This run uses the ASAP7 PDK with modified .lib files. The gates' delay, capacitance and power values were changed, so the results differ from those of the original ASAP7. The other PDK files (.lef, .gds, wire RC) are unchanged.

==> config.mk <==
export PLATFORM = asap7
export DESIGN_NAME = scsi_xfer_arb
export DESIGN_NICKNAME = d
export VERILOG_FILES = /design/src/rtl/scsi_arb_pkg.sv /design/src/rtl/xfer_cnt.sv /design/src/rtl/scsi_xfer_arb.sv
export SDC_FILE = /design/constraint.sdc
export NUM_CORES = 1
export LEC_CHECK = 0
export ABC_AREA = 1
export BUFFER_PORTS_ARGS = -buffer_cell BUFx2_ASAP7_75t_R
export CAP_MARGIN = 10
export CELL_PAD_IN_SITES_DETAIL_PLACEMENT = 0
export CELL_PAD_IN_SITES_GLOBAL_PLACEMENT = 1
export CORE_UTILIZATION = 46
export CORNER = WC
export DETAILED_ROUTE_END_ITERATION = 10
export PLACE_DENSITY = 0.9
export SLEW_MARGIN = 20
export SYNTH_ARGS = -nofsm -noshare
export SYNTH_HDL_FRONTEND = slang
export SYNTH_SLANG_ARGS = --single-unit
export WC_NLDM_LIB_FILES = /design/modified/asap7sc7p5t_AO_RVT_SS_nldm_211120.lib /design/modified/asap7sc7p5t_INVBUF_RVT_SS_nldm_220122.lib /design/modified/asap7sc7p5t_OA_RVT_SS_nldm_211120.lib /design/modified/asap7sc7p5t_SIMPLE_RVT_SS_nldm_211120.lib /design/modified/asap7sc7p5t_SEQ_RVT_SS_nldm_220123.lib
==> constraint.sdc <==
# times in ps, capacitances in fF
create_clock -name CPUCLK -period 1350 [get_ports CPUCLK]
set_input_delay 67.5 -clock CPUCLK [delete_from_list [all_inputs] [get_ports CPUCLK]]
set_output_delay 67.5 -clock CPUCLK [all_outputs]
set_load 0.5 [all_outputs]
==> src/rtl/scsi_arb_pkg.sv <==
// Shared types for the SCSI access-path arbiter: FSM state encoding and default widths.
package scsi_arb_pkg;

  localparam int CNT_W_DEF = 24;

  typedef enum logic [2:0] {
    IDLE     = 3'd0,
    CPU_CYC  = 3'd1,
    CPU_END  = 3'd2,
    DMA_RUN  = 3'd3,
    DMA_END  = 3'd4,
    FLUSH_ST = 3'd5
  } arb_state_e;

endpackage

==> src/rtl/xfer_cnt.sv <==
// Loadable longword down counter that sticks at zero; load beats decrement.
module xfer_cnt
  import scsi_arb_pkg::*;
#(
  parameter int CNT_W = CNT_W_DEF
) (
  input  logic             CPUCLK,
  input  logic             RESET,
  input  logic             load,
  input  logic [CNT_W-1:0] load_val,
  input  logic             dec,
  output logic [CNT_W-1:0] cnt,
  output logic             zero,
  output logic             nxt_zero
);

  logic [CNT_W-1:0] cnt_nxt;

  always_comb begin
    cnt_nxt = cnt;
    if (load) begin
      cnt_nxt = load_val;
    end else if (dec && (cnt != '0)) begin
      cnt_nxt = cnt - 1'b1;
    end
  end

  always_ff @(posedge CPUCLK) begin
    if (RESET) begin
      cnt <= '0;
    end else begin
      cnt <= cnt_nxt;
    end
  end

  assign zero     = (cnt == '0);
  assign nxt_zero = (cnt_nxt == '0);

endmodule

==> src/rtl/scsi_xfer_arb.sv <==
// Arbitrates CPU register cycles against DMA bursts on the shared SCSI state machine
// path, tracks the DMA transfer count and sequences FIFO flushes.
module scsi_xfer_arb
  import scsi_arb_pkg::*;
#(
  parameter int CNT_W    = CNT_W_DEF,
  parameter int BURST_LW = 4,
  parameter int GAP      = 2
) (
  input  logic             CPUCLK,
  input  logic             RESET,
  input  logic             CPU_ACC,
  input  logic             CPU_DONE,
  input  logic             DMAENA,
  input  logic             DREQ_,
  input  logic             LW_DONE,
  input  logic             FIFOEMPTY,
  input  logic             TC_LOAD,
  input  logic [CNT_W-1:0] TC_VAL,
  input  logic             FLUSH,
  output logic             CPUREQ,
  output logic             GDREQ_,
  output logic             DMA_GNT,
  output logic             TC_ZERO,
  output logic             FLUSH_DONE,
  output logic             BUSY,
  output arb_state_e       DBG_STATE,
  output logic [CNT_W-1:0] DBG_COUNT
);

  localparam int BW = $clog2(BURST_LW + 1);
  localparam int GW = $clog2(GAP + 1);

  arb_state_e      state, state_nxt;
  logic [BW-1:0]   burst_q;
  logic [GW-1:0]   gap_q;
  logic            flush_pend_q;
  logic            lw_cnt;
  logic            burst_max;
  logic            tc_zero;
  logic            nxt_zero;
  logic [CNT_W-1:0] cnt;

  // A longword is only ours to count while the path is (or was just) granted to DMA.
  assign lw_cnt    = LW_DONE && ((state == DMA_RUN) || (state == DMA_END));
  assign burst_max = (burst_q >= BW'(BURST_LW));

  xfer_cnt #(.CNT_W(CNT_W)) u_cnt (
    .CPUCLK   (CPUCLK),
    .RESET    (RESET),
    .load     (TC_LOAD),
    .load_val (TC_VAL),
    .dec      (lw_cnt),
    .cnt      (cnt),
    .zero     (tc_zero),
    .nxt_zero (nxt_zero)
  );

  assign TC_ZERO   = tc_zero;
  assign DBG_COUNT = cnt;
  assign DBG_STATE = state;

  always_comb begin
    state_nxt = state;
    case (state)
      IDLE: begin
        if (CPU_ACC) begin
          state_nxt = CPU_CYC;
        end else if (DMAENA && !tc_zero && (gap_q == '0)) begin
          state_nxt = DMA_RUN;
        end else if (FLUSH || flush_pend_q) begin
          state_nxt = FLUSH_ST;
        end
      end
      CPU_CYC: begin
        if (CPU_DONE) state_nxt = CPU_END;
      end
      CPU_END: begin
        if (!CPU_DONE && !CPU_ACC) state_nxt = IDLE;
      end
      DMA_RUN: begin
        // A pending CPU preempts immediately when the SCSI IC stops asking for data.
        if (nxt_zero || !DMAENA || (CPU_ACC && (DREQ_ || burst_max))) begin
          state_nxt = DMA_END;
        end
      end
      DMA_END: begin
        state_nxt = IDLE;
      end
      FLUSH_ST: begin
        if (FIFOEMPTY) state_nxt = IDLE;
      end
      default: begin
        state_nxt = IDLE;
      end
    endcase
  end

  always_ff @(posedge CPUCLK) begin
    if (RESET) begin
      state        <= IDLE;
      burst_q      <= '0;
      gap_q        <= '0;
      flush_pend_q <= 1'b0;
      CPUREQ       <= 1'b0;
      GDREQ_       <= 1'b1;
      DMA_GNT      <= 1'b0;
      FLUSH_DONE   <= 1'b0;
      BUSY         <= 1'b0;
    end else begin
      state <= state_nxt;

      if (state == DMA_END) begin
        burst_q <= '0;
      end else if ((state == DMA_RUN) && LW_DONE && !burst_max) begin
        burst_q <= burst_q + 1'b1;
      end

      if ((state == CPU_END) && (state_nxt == IDLE)) begin
        gap_q <= GW'(GAP);
      end else if ((state == IDLE) && (gap_q != '0)) begin
        gap_q <= gap_q - 1'b1;
      end

      if ((state == DMA_RUN) && FLUSH) begin
        flush_pend_q <= 1'b1;
      end else if ((state == IDLE) && (state_nxt == FLUSH_ST)) begin
        flush_pend_q <= 1'b0;
      end

      CPUREQ     <= (state == CPU_CYC);
      DMA_GNT    <= (state == DMA_RUN) || (state == DMA_END);
      GDREQ_     <= (state == DMA_RUN) ? DREQ_ : 1'b1;
      FLUSH_DONE <= (state == FLUSH_ST) && FIFOEMPTY;
      BUSY       <= (state != IDLE);
    end
  end

endmodule
==> asap7_excerpts/config.mk <==
# Some lines of asap7/config.mk
# A value set with ?= is a default, which the design's own settings replace.
export DONT_USE_CELLS          = *x1p*_ASAP7* *xp*_ASAP7*
export DONT_USE_CELLS          += SDF* ICG*
export MIN_ROUTING_LAYER       ?= M2
export MIN_CLK_ROUTING_LAYER   ?= M4
export MAX_ROUTING_LAYER       ?= M7
==> asap7_excerpts/tech.lef <==
# Some lines of asap7/lef/asap7_tech_1x_201209.lef
LAYER M1
  TYPE ROUTING ;
  DIRECTION VERTICAL ;
  PITCH 0.036 ;
  WIDTH 0.018 ;
END M1
LAYER M2
  TYPE ROUTING ;
  DIRECTION HORIZONTAL ;
  WIDTH 0.018 ;
  PITCH 0.045 0.036 ;
END M2
LAYER M3
  TYPE ROUTING ;
  DIRECTION VERTICAL ;
  PITCH 0.036 ;
  WIDTH 0.018 ;
END M3
LAYER M4
  TYPE ROUTING ;
  DIRECTION HORIZONTAL ;
  PITCH 0.048 ;
  WIDTH 0.024 ;
END M4
LAYER M5
  TYPE ROUTING ;
  DIRECTION VERTICAL ;
  PITCH 0.048 ;
  WIDTH 0.024 ;
END M5
LAYER M6
  TYPE ROUTING ;
  DIRECTION HORIZONTAL ;
  PITCH 0.064 ;
  WIDTH 0.032 ;
END M6
LAYER M7
  TYPE ROUTING ;
  DIRECTION VERTICAL ;
  PITCH 0.064 ;
  WIDTH 0.032 ;
  TYPE ROUTING ;
  DIRECTION VERTICAL ;
END M7
# Some lines of asap7/lef/asap7sc7p5t_28_R_1x_220121a.lef
SITE asap7sc7p5t
  CLASS CORE ;
  SIZE 0.054 BY 0.270 ;
END asap7sc7p5t
==> asap7_excerpts/setRC.tcl <==
# Some lines of asap7/setRC.tcl
# kohm/um and fF/um, for estimates until the routed wires are extracted.
set_layer_rc -layer M2 -resistance 4.62311E-02 -capacitance 1.84542E-01
set_layer_rc -layer M3 -resistance 3.63251E-02 -capacitance 1.53955E-01
set_layer_rc -layer M4 -resistance 2.03083E-02 -capacitance 1.89434E-01
set_layer_rc -layer M5 -resistance 1.93005E-02 -capacitance 1.71593E-01
set_layer_rc -layer M6 -resistance 1.18619E-02 -capacitance 1.76146E-01
set_layer_rc -layer M7 -resistance 1.25311E-02 -capacitance 1.47030E-01
set_wire_rc -signal -resistance 3.23151E-02 -capacitance 1.73323E-01
set_wire_rc -clock -resistance 5.13971E-02 -capacitance 1.44549E-01
==> asap7_excerpts/modified/cells.lib <==
/* modified .lib: these are not the original PDK's values */
/* An excerpt, not the whole library; the values are the modified ones that the flow read. Cells:
   for some kinds of gate, the type with the most instances after synthesis (run 1). It also covers
   part of the worst setup path after synthesis (run 1). Delay tables are given for some arcs of
   that path, cut to the rows and columns near its slews and loads. The other tables are samples,
   cut to their first index points. Units and nominal conditions, the same in each file, are given
   once. Other cells, attributes and tables are omitted. */
/* /design/modified/asap7sc7p5t_AO_RVT_SS_nldm_211120.lib (modified) */
library (asap7sc7p5t_AO_RVT_SS_nldm_211120) {
  delay_model : table_lookup;
  capacitive_load_unit (1,ff);
  leakage_power_unit : "1pW";
  time_unit : "1ps";
  voltage_unit : "1V";
  nom_voltage : 0.63;
  lu_table_template (delay_template_7x7_x1) {
    variable_1 : input_net_transition;
    variable_2 : total_output_net_capacitance;
  }
  cell (AOI21x1_ASAP7_75t_R) {
    area : 0.11664;
    leakage_power () {
      value : 723.508;
    }
    pin (Y) {
      direction : output;
      function : "(!A1 * !B) + (!A2 * !B)";
      timing () {
        related_pin : "A2";
        timing_sense : negative_unate;
        timing_type : combinational;
        cell_rise (delay_template_7x7_x1) {
          index_1 ("20, 40, 80");
          index_2 ("0.36, 0.72, 1.44, 2.88, 5.76, 11.52");
          values ( \
            "28.085, 32.1858, 40.0891, 55.8849, 87.1262, 149.418", \
            "34.1338, 39.06, 48.2172, 64.4988, 95.7544, 158.245", \
            "42.2064, 48.3631, 59.7797, 79.421, 113.395, 175.798" \
          );
        }
      }
    }
    pin (A1) {
      direction : input;
      capacitance : 1.02945;
    }
    pin (A2) {
      direction : input;
      capacitance : 0.885352;
    }
    pin (B) {
      direction : input;
      capacitance : 1.06635;
    }
  }
}
/* /design/modified/asap7sc7p5t_INVBUF_RVT_SS_nldm_220122.lib (modified) */
library (asap7sc7p5t_INVBUF_RVT_SS_nldm_211120) {
  lu_table_template (delay_template_7x7_x1) {
    variable_1 : input_net_transition;
    variable_2 : total_output_net_capacitance;
  }
  cell (BUFx12f_ASAP7_75t_R) {
    area : 0.26244;
    pin (Y) {
      direction : output;
      function : "A";
      timing () {
        related_pin : "A";
        timing_sense : positive_unate;
        timing_type : combinational;
        cell_fall (delay_template_7x7_x1) {
          index_1 ("40, 80");
          index_2 ("5.76, 11.52, 23.04");
          values ( \
            "47.3949, 52.095, 59.8044", \
            "60.545, 65.4973, 73.581" \
          );
        }
      }
    }
    pin (A) {
      direction : input;
      capacitance : 1.89294;
    }
  }
  cell (BUFx2_ASAP7_75t_R) {
    area : 0.0729;
    leakage_power () {
      value : 1546.44;
    }
    pin (Y) {
      direction : output;
      function : "A";
    }
    pin (A) {
      direction : input;
      capacitance : 0.440655;
    }
  }
  cell (INVx1_ASAP7_75t_R) {
    area : 0.04374;
    leakage_power () {
      value : 353.579;
    }
    pin (Y) {
      direction : output;
      function : "!A";
    }
    pin (A) {
      direction : input;
      capacitance : 0.486163;
    }
  }
  cell (INVx6_ASAP7_75t_R) {
    area : 0.11664;
    pin (Y) {
      direction : output;
      function : "!A";
      timing () {
        related_pin : "A";
        timing_sense : negative_unate;
        timing_type : combinational;
        cell_fall (delay_template_7x7_x1) {
          index_1 ("80, 160, 320");
          index_2 ("5.76, 11.52");
          values ( \
            "43.2206, 59.2725", \
            "58.3032, 81.0038", \
            "78.6468, 110.121" \
          );
        }
      }
    }
    pin (A) {
      direction : input;
      capacitance : 2.7148;
    }
  }
}
/* /design/modified/asap7sc7p5t_OA_RVT_SS_nldm_211120.lib (modified) */
library (asap7sc7p5t_OA_RVT_SS_nldm_211120) {
  lu_table_template (delay_template_7x7_x1) {
    variable_1 : input_net_transition;
    variable_2 : total_output_net_capacitance;
  }
  cell (OA21x2_ASAP7_75t_R) {
    area : 0.10206;
    leakage_power () {
      value : 1697.06;
    }
    pin (Y) {
      direction : output;
      function : "(A1 * B) + (A2 * B)";
      timing () {
        related_pin : "A1";
        timing_sense : positive_unate;
        timing_type : combinational;
        cell_rise (delay_template_7x7_x1) {
          index_1 ("5, 10");
          index_2 ("1.44, 2.88");
          values ( \
            "55.865, 66.5991", \
            "58.6975, 69.4464" \
          );
        }
      }
    }
    pin (A1) {
      direction : input;
      capacitance : 0.466835;
    }
    pin (A2) {
      direction : input;
      capacitance : 0.494061;
    }
    pin (B) {
      direction : input;
      capacitance : 0.483763;
    }
  }
}
/* /design/modified/asap7sc7p5t_SIMPLE_RVT_SS_nldm_211120.lib (modified) */
library (asap7sc7p5t_SIMPLE_RVT_SS_nldm_211120) {
  lu_table_template (delay_template_7x7_x1) {
    variable_1 : input_net_transition;
    variable_2 : total_output_net_capacitance;
  }
  power_lut_template (power_template_7x7_x1) {
    variable_1 : input_transition_time;
    variable_2 : total_output_net_capacitance;
  }
  cell (AND2x2_ASAP7_75t_R) {
    area : 0.08748;
    leakage_power () {
      value : 1648.68;
    }
    pin (Y) {
      direction : output;
      function : "(A * B)";
      internal_power () {
        related_pin : "B";
        rise_power (power_template_7x7_x1) {
          index_1 ("5, 10");
          index_2 ("1.44, 2.88, 5.76");
          values ( \
            "0.119409, 0.124612, 0.129233", \
            "0.117949, 0.122807, 0.127554" \
          );
        }
      }
    }
    pin (A) {
      direction : input;
      capacitance : 0.389322;
    }
    pin (B) {
      direction : input;
      capacitance : 0.426638;
    }
  }
  cell (AND2x4_ASAP7_75t_R) {
    area : 0.1458;
    pin (Y) {
      direction : output;
      function : "(A * B)";
      timing () {
        related_pin : "A";
        timing_sense : positive_unate;
        timing_type : combinational;
        cell_rise (delay_template_7x7_x1) {
          index_1 ("10, 20");
          index_2 ("2.88, 5.76, 11.52");
          values ( \
            "28.8074, 34.4233, 44.3912", \
            "31.4045, 37.017, 46.9902" \
          );
        }
      }
    }
    pin (A) {
      direction : input;
      capacitance : 0.828947;
    }
    pin (B) {
      direction : input;
      capacitance : 0.79594;
    }
  }
  cell (NAND2x1_ASAP7_75t_R) {
    area : 0.08748;
    leakage_power () {
      value : 724.129;
    }
    pin (Y) {
      direction : output;
      function : "(!A) + (!B)";
      timing () {
        related_pin : "A";
        timing_sense : negative_unate;
        timing_type : combinational;
        cell_fall (delay_template_7x7_x1) {
          index_1 ("10, 20, 40, 80");
          index_2 ("0.72, 1.44");
          values ( \
            "14.6793, 18.6155", \
            "17.9129, 22.0897", \
            "22.3581, 27.364", \
            "28.4574, 35.07" \
          );
        }
      }
      internal_power () {
        related_pin : "B";
        rise_power (power_template_7x7_x1) {
          index_1 ("5, 10, 20");
          index_2 ("0.72, 1.44");
          values ( \
            "0.191994, 0.197999", \
            "0.184109, 0.191628", \
            "0.177986, 0.182042" \
          );
        }
      }
    }
    pin (A) {
      direction : input;
      capacitance : 0.850907;
    }
    pin (B) {
      direction : input;
      capacitance : 0.850488;
    }
  }
  cell (NOR2x1_ASAP7_75t_R) {
    area : 0.08748;
    leakage_power () {
      value : 1122.6;
    }
    pin (Y) {
      direction : output;
      function : "(!A * !B)";
      timing () {
        related_pin : "A";
        timing_sense : negative_unate;
        timing_type : combinational;
        cell_rise (delay_template_7x7_x1) {
          index_1 ("5, 10, 20");
          index_2 ("0.72, 1.44, 2.88");
          values ( \
            "22.1721, 29.5657, 44.1917", \
            "24.7671, 32.2156, 46.9017", \
            "29.2595, 36.7637, 51.5391" \
          );
        }
      }
    }
    pin (A) {
      direction : input;
      capacitance : 0.874391;
    }
    pin (B) {
      direction : input;
      capacitance : 0.888758;
    }
  }
  cell (OR2x2_ASAP7_75t_R) {
    area : 0.08748;
    leakage_power () {
      value : 843.687;
    }
    pin (Y) {
      direction : output;
      function : "(A) + (B)";
    }
    pin (A) {
      direction : input;
      capacitance : 0.539259;
    }
    pin (B) {
      direction : input;
      capacitance : 0.554976;
    }
  }
  cell (OR3x2_ASAP7_75t_R) {
    area : 0.10206;
    pin (Y) {
      direction : output;
      function : "(A) + (B) + (C)";
      timing () {
        related_pin : "A";
        timing_sense : positive_unate;
        timing_type : combinational;
        cell_fall (delay_template_7x7_x1) {
          index_1 ("20, 40, 80");
          index_2 ("1.44, 2.88");
          values ( \
            "55.1547, 61.7138", \
            "60.4296, 66.9773", \
            "71.9082, 78.4773" \
          );
        }
      }
    }
    pin (A) {
      direction : input;
      capacitance : 0.626704;
    }
    pin (B) {
      direction : input;
      capacitance : 0.579986;
    }
    pin (C) {
      direction : input;
      capacitance : 0.613657;
    }
  }
  cell (XOR2x2_ASAP7_75t_R) {
    area : 0.16038;
    leakage_power () {
      value : 2863.63;
    }
    pin (Y) {
      direction : output;
      function : "(A * !B) + (!A * B)";
      timing () {
        related_pin : "A";
        timing_sense : positive_unate;
        timing_type : combinational;
        when : "!B";
        cell_rise (delay_template_7x7_x1) {
          index_1 ("5, 10, 20");
          index_2 ("1.44, 2.88");
          values ( \
            "42.7635, 50.6677", \
            "44.6491, 52.5364", \
            "47.8974, 55.7844" \
          );
        }
      }
    }
    pin (A) {
      direction : input;
      capacitance : 0.787947;
    }
    pin (B) {
      direction : input;
      capacitance : 0.838075;
    }
  }
}
/* /design/modified/asap7sc7p5t_SEQ_RVT_SS_nldm_220123.lib (modified) */
library (asap7sc7p5t_SEQ_RVT_SS_nldm_220123) {
  lu_table_template (delay_template_7x7) {
    variable_1 : input_net_transition;
    variable_2 : total_output_net_capacitance;
  }
  power_lut_template (passive_power_template_7x1) {
    variable_1 : input_transition_time;
  }
  cell (DFFHQNx1_ASAP7_75t_R) {
    area : 0.2916;
    leakage_power () {
      value : 1888.94;
    }
    pin (QN) {
      direction : output;
      function : "IQN";
      timing () {
        related_pin : "CLK";
        timing_sense : non_unate;
        timing_type : rising_edge;
        cell_rise (delay_template_7x7) {
          index_1 ("5, 10");
          index_2 ("2.88, 5.76");
          values ( \
            "159.394, 197.183", \
            "162.63, 200.412" \
          );
        }
      }
    }
    pin (CLK) {
      direction : input;
      capacitance : 0.482369;
      internal_power () {
        when : "(!D * !QN)";
        fall_power (passive_power_template_7x1) {
          index_1 ("5, 10, 20");
          values ( \
            "0.555101, 0.552515, 0.547475" \
          );
        }
      }
    }
    pin (D) {
      direction : input;
      capacitance : 0.566704;
    }
    ff (IQN,IQNN) {
      clocked_on : "CLK";
      next_state : "!D";
    }
  }
}
The following results are with the modified .lib, not the original.
* Yosys cells after proc, flatten, opt, wreduce, memory -nomap -nowiden *
Index checks and enable logic that the tools add are counted.

word-level totals
  register bits = 38
  input bits = 34
  output and inout bits = 33
  logic and storage cells = 72

cells by class
  add/sub/neg operators = 3
  order comparisons = 1
  equal/unequal tests = 6
  multiplexer cells = 14
  bitwise gates (word level) = 1
  reduce and logical (&&, ||, !) cells = 36

operator list
  kind                                                                   number
  24-bit zero test                                                       2
  24-bit 2-to-1 mux                                                      2
  24-bit nonzero test                                                    1
  24-bit by 1-bit subtractor with 24-bit output, second input constant   1
  3-bit 2-to-1 mux                                                       7
  3-bit one-hot mux with 5 select lines                                  1
  1-bit logical AND                                                      13
  3-bit equality test, second input constant                             3
  3-bit by 2-bit equality test with 1-bit output, second input constant  2
  3-bit zero test                                                        2
  2-bit nonzero test                                                     3
  2-bit OR reduction                                                     3
  1-bit zero test                                                        5
  1-bit logical OR                                                       5
  2-bit 2-to-1 mux                                                       2
  3-bit by 1-bit adder with 3-bit output, second input constant          1
  3-bit by 1-bit equality test with 1-bit output, second input constant  1
  3-bit >= comparator, second input constant                             1
  3-bit nonzero test                                                     1
  2-bit zero test                                                        1
  1-bit 2-to-1 mux                                                       2
  2-bit by 1-bit subtractor with 2-bit output, second input constant     1
  1-bit NOT                                                              1

* Longest topological paths before layout *
Gate-level depths: netlist (run 1).

  depth after elaboration = 15
  depth in mapped cells = 17
  mapped depth without buffers = 16

* Hierarchy *
From an unflattened synthesis (run 1), not the netlist that was laid out.

second synthesis, totals
  cell total of the unflattened synthesis = 389
  area total of the unflattened synthesis = 44.352 um^2

by module, submodules not included
  module         instances  cells an instance  area an instance (um^2)  sequential area each (um^2)
  xfer_cnt       1          298                33.272                   6.998
  scsi_xfer_arb  1          91                 11.081                   4.082

* Worst setup path before layout (run 1) *
OpenSTA, ideal clock, no wires.

  path kind = register to register
  start = register state[2] (netlist: DBG_STATE[2])
  end = register state[2] (netlist: DBG_STATE[2])
  setup time = 58.6 ps
  arrival = 792.5 ps
  required time = 1291.4 ps
  slack = 498.9 ps
  stages on the path, launching flop included = 17
  buffers on the path = 1
  clock period less this slack = 851.1 ps
  cells stage by stage = DFFHQNx1 INVx6 OR3x2 AOI21x1 NAND2x2 BUFx12f NAND2x2 NAND2x1 AOI21x1 AND2x2 AND2x4 AND2x4 AND2x4 NAND2x2 NAND2x1 NAND2x1 AOI21x1

between the ends
  cells in the longest elaborated chain, start to end = 11
  elaborated cells on any way between the ends = 22
  classes of those cells = eq/ne: 5; mux: 10; reduce/logical: 7

ends and longest elaborated chain
  what                                                                                          RTL line                                  source
  from (decl)                                                                                   scsi_xfer_arb.sv:34                       arb_state_e state, state_nxt;
  from (signal assigned)                                                                        scsi_xfer_arb.sv:111                      state <= state_nxt;
  3-bit by 2-bit equality test with 1-bit output / 3-bit equality test (equally long branches)  scsi_xfer_arb.sv:45, scsi_xfer_arb.sv:65
  1-bit logical OR                                                                              scsi_xfer_arb.sv:45                       assign lw_cnt = LW_DONE && ((state == DMA_RUN) || (state == DMA_END));
  1-bit logical AND                                                                             scsi_xfer_arb.sv:45
  1-bit logical AND                                                                             xfer_cnt.sv:23                            end else if (dec && (cnt != '0)) begin
  24-bit 2-to-1 mux                                                                             xfer_cnt.sv:23
  24-bit 2-to-1 mux                                                                             xfer_cnt.sv:21                            if (load) begin
  24-bit zero test                                                                              xfer_cnt.sv:37                            assign nxt_zero = (cnt_nxt == '0);
  1-bit logical OR (2 in series)                                                                scsi_xfer_arb.sv:83                       if (nxt_zero || !DMAENA || (CPU_ACC && (DREQ_ || burst_max))) begin
  3-bit 2-to-1 mux                                                                              scsi_xfer_arb.sv:83
  3-bit one-hot mux with 5 select lines (*)                                                     scsi_xfer_arb.sv:65                       case (state)

Mark *: on every way between the ends. The rest lies on a longest branch, timed or not.
A chain may end at the register's enable or synchronous reset.

* Final worst setup path (run 1) *
  start = register state[2] (netlist: DBG_STATE[2])
  end = register state[0] (netlist: DBG_STATE[0])

Same word-level chain as after synthesis.

* Use of the excerpt's cells after synthesis (run 1) *
instances and area
  cell              number  total area (um^2)
  NAND2x1           66      5.774
  AND2x2            65      5.686
  INVx1             41      1.793
  DFFHQNx1          38      11.081
  NOR2x1            24      2.100
  AOI21x1           15      1.750
  XOR2x2            11      1.764
  BUFx2             7       0.510
  OR2x2             6       0.525
  OA21x2            5       0.510
  AND2x4            4       0.583
  BUFx12f           3       0.787
  INVx6             1       0.117
  OR3x2             1       0.102
  other types (18)  89      10.089
  all cells         376     43.171

* Slew, load and delay along the worst setup path after synthesis (run 1) *
OpenSTA, ideal clock, no wires.

launch
  path kind = register to register
  launch clock arrival = 0.0 ps

arcs
  cell      timing arc  transitions  input transition (ps)  load (fF)  arc delay (ps)  arrival at the output (ps)
  DFFHQNx1  CLK->QN     rise->rise   0.0                    4.61       178.9           178.9
  INVx6     A->Y        rise->fall   146.6                  4.84       52.3            231.3
  OR3x2     A->Y        fall->fall   61.6                   2.88       73.2            304.4
  AOI21x1   A2->Y       fall->rise   32.0                   4.86       82.5            386.9
  NAND2x2   A->Y        rise->fall   136.3                  5.29       52.8            439.7
  BUFx12f   A->Y        fall->fall   58.7                   10.37      57.4            497.1
  NAND2x2   B->Y        fall->rise   24.5                   0.85       20.6            517.7
  NAND2x1   A->Y        rise->fall   33.1                   0.88       21.9            539.6
  AOI21x1   A2->Y       fall->rise   22.1                   1.31       39.5            579.1
  AND2x2    B->Y        rise->rise   55.9                   0.83       40.4            619.5
  AND2x4    A->Y        rise->rise   15.7                   0.83       26.3            645.8
  AND2x4    A->Y        rise->rise   11.1                   0.83       25.1            670.9
  AND2x4    A->Y        rise->rise   11.1                   1.65       26.7            697.6
  NAND2x2   A->Y        rise->fall   13.9                   1.96       17.2            714.8
  NAND2x1   B->Y        fall->rise   21.5                   0.85       23.0            737.8
  NAND2x1   B->Y        rise->fall   34.6                   0.88       21.5            759.3
  AOI21x1   A2->Y       fall->rise   28.5                   0.57       33.2            792.5

at the end point
  arrival = 792.5 ps
  required time = 1291.4 ps
  slack = 498.9 ps

The following results are with the modified .lib, not the original.
==> results.md, run 1 <==
* Status: finished, final reports clean
* Hold path cells at 4
* PwrDens at 1770 nW/um^2
* Peak supply drop at approximately 0.00073 V
* Clk root buf: BUFx2
* Critical path class: register to register
* Worst Tran Pin Value at approximately 210 ps
* Layout cell share with drive strength beyond 1 at 44.5%
* Gpl congestion at 0.558
* Detailed Routing Iterations Pass 1 at 2
* Clock latency on the worst-skew pair at about 110 ps
* Vias at between 3,000 and 4,000
* GRT overflow at 0
* Largest cells by area after synthesis: DFFHQNx1 (26%), NAND2x1 (13%), AND2x2 (13%), AND3x1 (7.5%), NAND3x1 (7.4%)
* Top-level I/O count at 67
* Int Pwr at 64.8 uW
* # nets final at about 500
* Max-cap violations at 0
* Final hold vios at 0
* CTS resizes at 0
* Reg2reg start: DBG_STATE[2]
* Netlist Area Pre-Place at 43.2 sq um
* CTS H-tree lvls at 2
* Worst setup SP type: register
* Sequential-to-total area share from yosys stat at roughly a quarter
* Setup TNS Final at 0 ps
* Clock Sink Count at 38
* P_sw at ~26 uW
* Leak at roughly 420 nW
* Multi-input logic area at about 28 sq um
* Worst R2R Path Depth at 14
* Clk slew on worst S/H paths at between 80 and 90 ps
* Core area at slightly above 90 sq um
* DRT iter0 DRCs at 59
* Slew HR at approximately a third
* # diodes at 0
* Final wirelength at between 800 and 900 um
* Share of the synthesized area in the top cell type at 25.7%
* Y dimension of the die at 11.7 um
* Final min period at about 950 ps
* Flop pwr share at between 40% and 50%
* Synth Net Count at between 400 and 500
* Largest net degree at the start of global routing at 29
* Storage element area at 11.1 sq um
* Clk pwr share at a little under a quarter
* Cells after Synth at 376
* Yosys reg bits at 38
* Ys Warns at 1
* CP arrival at between 1000 and 1500 ps
* Reg-to-reg endpoint: DBG_STATE[0]
* Die Wd at approximately 12 um
* Mean Syn Cell Area at between 0.1 and 0.15 sq um
* Hold Path Class: input pin to register
* Final setup fails at 0
* WL per Instance at ~1.5 um
* Achievable clock frequency at 1050 MHz
* Synth area leader: DFFHQNx1
* Total GRT Usage at roughly 7.6%
* Critical Path End Type: register
* Hold Path Origin: TC_VAL[7]
* Most frequent cells in the layout: BUFx2 (91), NAND2x1 (66), AND2x2 (65), INVx1 (40), DFFHQNx1 (38)
* Detailed placement HPWL at between 600 and 700 um
* CP Max Fanout at 14
* Clock buffer count from CTS at 5
* # rows at 35
* RSZ-0062 raised after global routing: false
* Starting Density at 47.5%
* Remaining antenna violation count at 0
* CTS tree: done
* Hold endpoint: u_cnt.cnt[7]
* Vias/cell at ~6
* Port bufs at 66
* Global-route wire length before repair at between 1000 and 1500 um
* Sw Ratio at between 20% and 30%
* Post-synth cell types at 32
* Flop2flop setup slack at 401 ps
* Fill cells at around 550
* Comb pwr share at between 30% and 40%
* Vias in the first global route at ~3,100
* Final Cycle Share at a little over two thirds
* P&R area growth vs syn at 19.1%
* Most common cell after layout, fill and taps aside: BUFx2
* Overall power at between 90 and 100 uW
* Slew Limit Fails at 0
* Max clock buf depth at 2
* Die ar. at 137 sq um
* DRC at 0
* CP Data Required Time at 1422 ps
* Layout Skew at ~13 ps
## layer usage
metal / up-vias / global-route usage, % / wire [um] / part of all wire (%)
M1: 1344 / - / - / -
M6: 0 / 0 / 0 / 0
M5: 0 / 2.51 / 37 / 4.5
M4: 45 / 2.10 / 53 / 6.4
M2: 1640 / 17.2 / 347 / 42
M3: 138 / 15.3 / 382 / 46
M7: - / 0 / 0 / 0
## metrics by stage
step / cells / setup slack [ps] / hold WS (ps) / utilization [%] / instance area [sq um]
detailed placement: 503 / 422 / 116 / 54.0 / 49.0
global placement: 501 / 437 / 115 / 53.6 / 48.7
floorplan: 376 / 499 / 73.9 / - / 43.2
CTS: 530 / 402 / 1.85 / 56.5 / 51.4
finish: 531 / 401 / 7.40 / 56.6 / 51.4
global route: 531 / 361 / 1.48 / 56.6 / 51.4
## critical path, stage by stage (launching register included)
cell and delay, ps:
DFFHQNx1 229, INVx6 57, NAND3x2 47, AOI21x1 101, NAND2x2 128, NAND2x2 31
NAND2x1 36, AOI21x1 39, AND2x2 50, AND2x4 29, AND2x4 27, AND2x4 28
NAND2x2 25, NAND3x1 29, AOI21x1 43
## worst max path at each step
stage / startpoint / slack, ps / to
after floorplan: DBG_STATE[2] / 499 / DBG_STATE[2]
after CTS: DBG_STATE[2] / 402 / DBG_STATE[2]
after global routing: DBG_STATE[2] / 361 / DBG_STATE[2]
after global placement: DBG_STATE[2] / 437 / DBG_STATE[2]
final: DBG_STATE[2] / 401 / DBG_STATE[0]
after detailed placement: DBG_STATE[2] / 422 / DBG_STATE[2]
## what timing repair did
item                                    4_1_cts  5_1_grt
hold buffers                                 19        1
endpoints found under the setup margin        0        0
setup buffers                                 0        0
hold endpoints to repair                     18        1
## Yosys cell counts (all sizes together)
cell / count
AOI21: 15
DFFHQN: 38
BUF: 12
NAND2: 71
AND4: 2
OR2: 6
OA21: 5
XOR2: 11
OA211: 1
XNOR2: 2
OR5: 1
OR3: 4
AOI221: 1
AND5: 1
INV: 46
AO21: 5
NAND3: 21
AND3: 38
NOR2: 24
OR4: 2
AND2: 69
OAI21: 1
## state kept, by name, summed over array words and instances, names as in the netlist, 2 cells and up
signal     count
DBG_STATE      3
burst_q        3
gap_q          2
u_cnt.cnt     24
## power groups by stage
stage	logic [mW]	registers, mW	clock network, mW
3_3_place_gp	0.0305	0.0399	0
2_1_floorplan	0.0267	0.0389	0
5_1_grt	0.0336	0.0390	0.0220
4_1_cts	0.0319	0.0387	0.0211
3_5_place_dp	0.0310	0.0400	0
6_report	0.0318	0.0387	0.0208
## final cells by class
cell class	instances	area share, %
Sequential cell	38	21.5
Timing Repair Buffer	89	13.1
Inverter	46	4.22
Clock inverter	2	0.283
Multi-Input combinational cell	280	55.3
Clock buffer	6	1.56
Tap cell	70	3.97
## kinds of logic after synthesis
kind of cell / after synthesis / synth area share (%)
and+or+nand+nor: 239 / 53.8
DFF: 38 / 25.7
AOI/OAI and AO/OA: 28 / 7.26
xor gates and xnor gates: 13 / 4.83
buffers and inverters: 58 / 8.41
(Power assumes the default switching activity.)
==> run 2: changes to the inputs <==
--- a/config.mk
+++ b/config.mk
@@ -10,10 +10,10 @@
 export CAP_MARGIN = 10
 export CELL_PAD_IN_SITES_DETAIL_PLACEMENT = 0
 export CELL_PAD_IN_SITES_GLOBAL_PLACEMENT = 1
-export CORE_UTILIZATION = 46
+export CORE_UTILIZATION = 43
 export CORNER = WC
 export DETAILED_ROUTE_END_ITERATION = 10
-export PLACE_DENSITY = 0.9
+export PLACE_DENSITY = 0.85
 export SLEW_MARGIN = 20
 export SYNTH_ARGS = -nofsm -noshare
 export SYNTH_HDL_FRONTEND = slang
==> constraint.sdc (replaced) <==
# times in ps, capacitances in fF
create_clock -name CPUCLK -period 920 [get_ports CPUCLK]
set_input_delay 46 -clock CPUCLK [delete_from_list [all_inputs] [get_ports CPUCLK]]
set_output_delay 46 -clock CPUCLK [all_outputs]
set_load 0.5 [all_outputs]
The following results are with the modified .lib, not the original.
==> results.md, run 2 (synthesis gave the netlist of run 1 again) <==
* Status: finished, final reports clean
* CP top delay family: simple AND/OR/NAND/NOR gates
* Clk slew on worst S/H paths at 84 ps
* Max-cap violations at 0
* Achievable clock frequency at between 1000 and 1500 MHz
* CTS tree: done
* Die Wd at between 10 and 15 um
* Worst Tran Pin Value at approximately 210 ps
* Hold path cells at 5
* Detailed placement HPWL at a little under 700 um
* Vias/cell at 5.86
* Worst setup SP type: register
* Final min period at approximately 890 ps
* DRT iter0 DRCs at 35
* Die ar. at ~140 sq um
* Leak at approximately 460 nW
* Hold Path Class: input pin to register
* CP arrival at 965 ps
* Layout cell share with drive strength beyond 1 at about half
* Max reg flops at 24
* Remaining antenna violation count at 0
* Worst R2R Path Depth at 13
* Hold Path Origin: TC_VAL[4]
* Critical Path Start: DBG_STATE[1]
* Worst path cell trace: NAND3x2, AOI21x1, NAND2x2, NAND2x2, NAND2x1, AOI21x1, AND2x2, AND2x4, AND2x4, AND2x4, NAND2x2, NAND3x1, AOI21x1
* Critical path class: register to register
* CP Max Fanout at 14
* Most common cell after layout, fill and taps aside: BUFx2
* Top-level I/O count at 67
* Fin area at 54.6 sq um
* Clock Sink Count at 38
* Fin util at approximately 56%
* Most frequent cells in the layout: BUFx2 (110), NAND2x1 (66), AND2x2 (65), INVx1 (40), DFFHQNx1 (38)
* Clock latency on the worst-skew pair at around 110 ps
* Hold WS at 5.56 ps
* CP Data Required Time at 992 ps
* Vias in the first global route at ~3,300
* P&R area growth vs syn at 26.4%
* # nets final at roughly 530
* Fill cells at 540
* Vias at 3,327
* WL M3 at between 400 and 500 um
* CTS H-tree lvls at 2
* Y dimension of the die at roughly 12 um
* Critical Path End Type: register
* Starting Density at between 40% and 50%
* Slew HR at roughly a third
* M4 wire length at about 57 um
* Final Cycle Share at 97.0%
* # diodes at 0
* WP depth at 13
* # rows at 36
* Crit path largest cell delay at about 230 ps
* CP max-delay cell: DFFHQNx1
* Wire length on M2 at about 370 um
* Gpl congestion at 0.570
* Core area at between 90 and 100 sq um
* Clock buffer count from CTS at 5
* Final setup fails at 0
* Max clock buf depth at 2
* Slew Limit Fails at 0
* DRC at 0
* DP Area at about 50 sq um
* Largest reg by FF count: u_cnt.cnt
* Total GRT Usage at under 10%
* Clk root buf: BUFx2
* Reg2reg start: DBG_STATE[1]
* Layout Skew at about 12 ps
* Peak supply drop at approximately 0.0012 V
* PwrDens at 2740 nW/um^2
* Global-route wire length before repair at 1450 um
* Largest net degree at the start of global routing at 29
* Final hold vios at 0
* Detailed Routing Iterations Pass 1 at 3
* GRT overflow at 0
* WL per Instance at about 1.5 um
* Worst Path Buf+Inv at 0
* Port bufs at 66
* Final wirelength at 870 um
## run 2: changes by cell type in the layout (fill, tap and decap cells not counted), sizes merged
cell / previous run / this run
BUF: 95 / 132
INV: 48 / 46
## run 2: metal layers
metal  GRT usage (%)  vias to the layer above  share of wire, %
M1                 -                     1414                 -
M4              1.74                       44               6.6
M5              2.81                        0               4.6
M2              17.2                     1715                42
M6                 0                        0                 0
M3              14.8                      154                46
M7                 0                        -                 0
## run 2: area by class of cell
class                      count  area, sq um  area share (%)
clock buffer                   8         1.39            2.54
inverter                      46         2.17            3.98
multi-input combinational    280         28.5            52.2
sequential                    38         11.1            20.3
tap                           72         2.10            3.85
timing repair buffer         124         9.37            17.2
## run 2: worst register-to-register path, stage delays in order (launching register included)
cell	delay [ps]
DFFHQNx1	232
NAND3x2	83
AOI21x1	81
NAND2x2	118
NAND2x2	34
NAND2x1	37
AOI21x1	41
AND2x2	49
AND2x4	29
AND2x4	27
AND2x4	28
NAND2x2	25
NAND3x1	29
AOI21x1	41
## run 2: report_power, final
group	switching [mW]	internal (mW)	total [mW]	leakage [nW]
clock	0.0143	0.0287	0.0430	22.4
sequential	0.00237	0.0530	0.0555	62.5
combinational	0.0228	0.0279	0.0510	377
## run 2: repair_timing
item	CTS	global route
endpoints found under the setup margin	0	3
endpoints found under the hold margin	29	2
setup buffers	0	3
hold buffers	37	2
resized for setup	0	0
## run 2: metrics by stage
| stage | setup WS, ps | instances | setup TNS [ps] | power [mW] |
|---|---|---|---|---|
| finish | 27.3 | 568 | 0 | 0.149 |
| global route | -0.604 | 568 | -0.604 | 0.154 |
| CTS | 11.7 | 563 | 0 | 0.149 |
| detailed placement | 29.3 | 518 | 0 | 0.105 |
| global placement | 48.1 | 518 | 0 | 0.105 |
| floorplan | 68.9 | 376 | 0 | 0.0961 |
## run 2: path summary, 6_finish.rpt
path / slack [ps] / endpoint
hold / removal: 6 / u_cnt.cnt[4]
setup / recovery: 27 / DBG_STATE[1]
hold reg to reg: 148 / burst_q[1]
setup reg to reg: 27 / DBG_STATE[1]
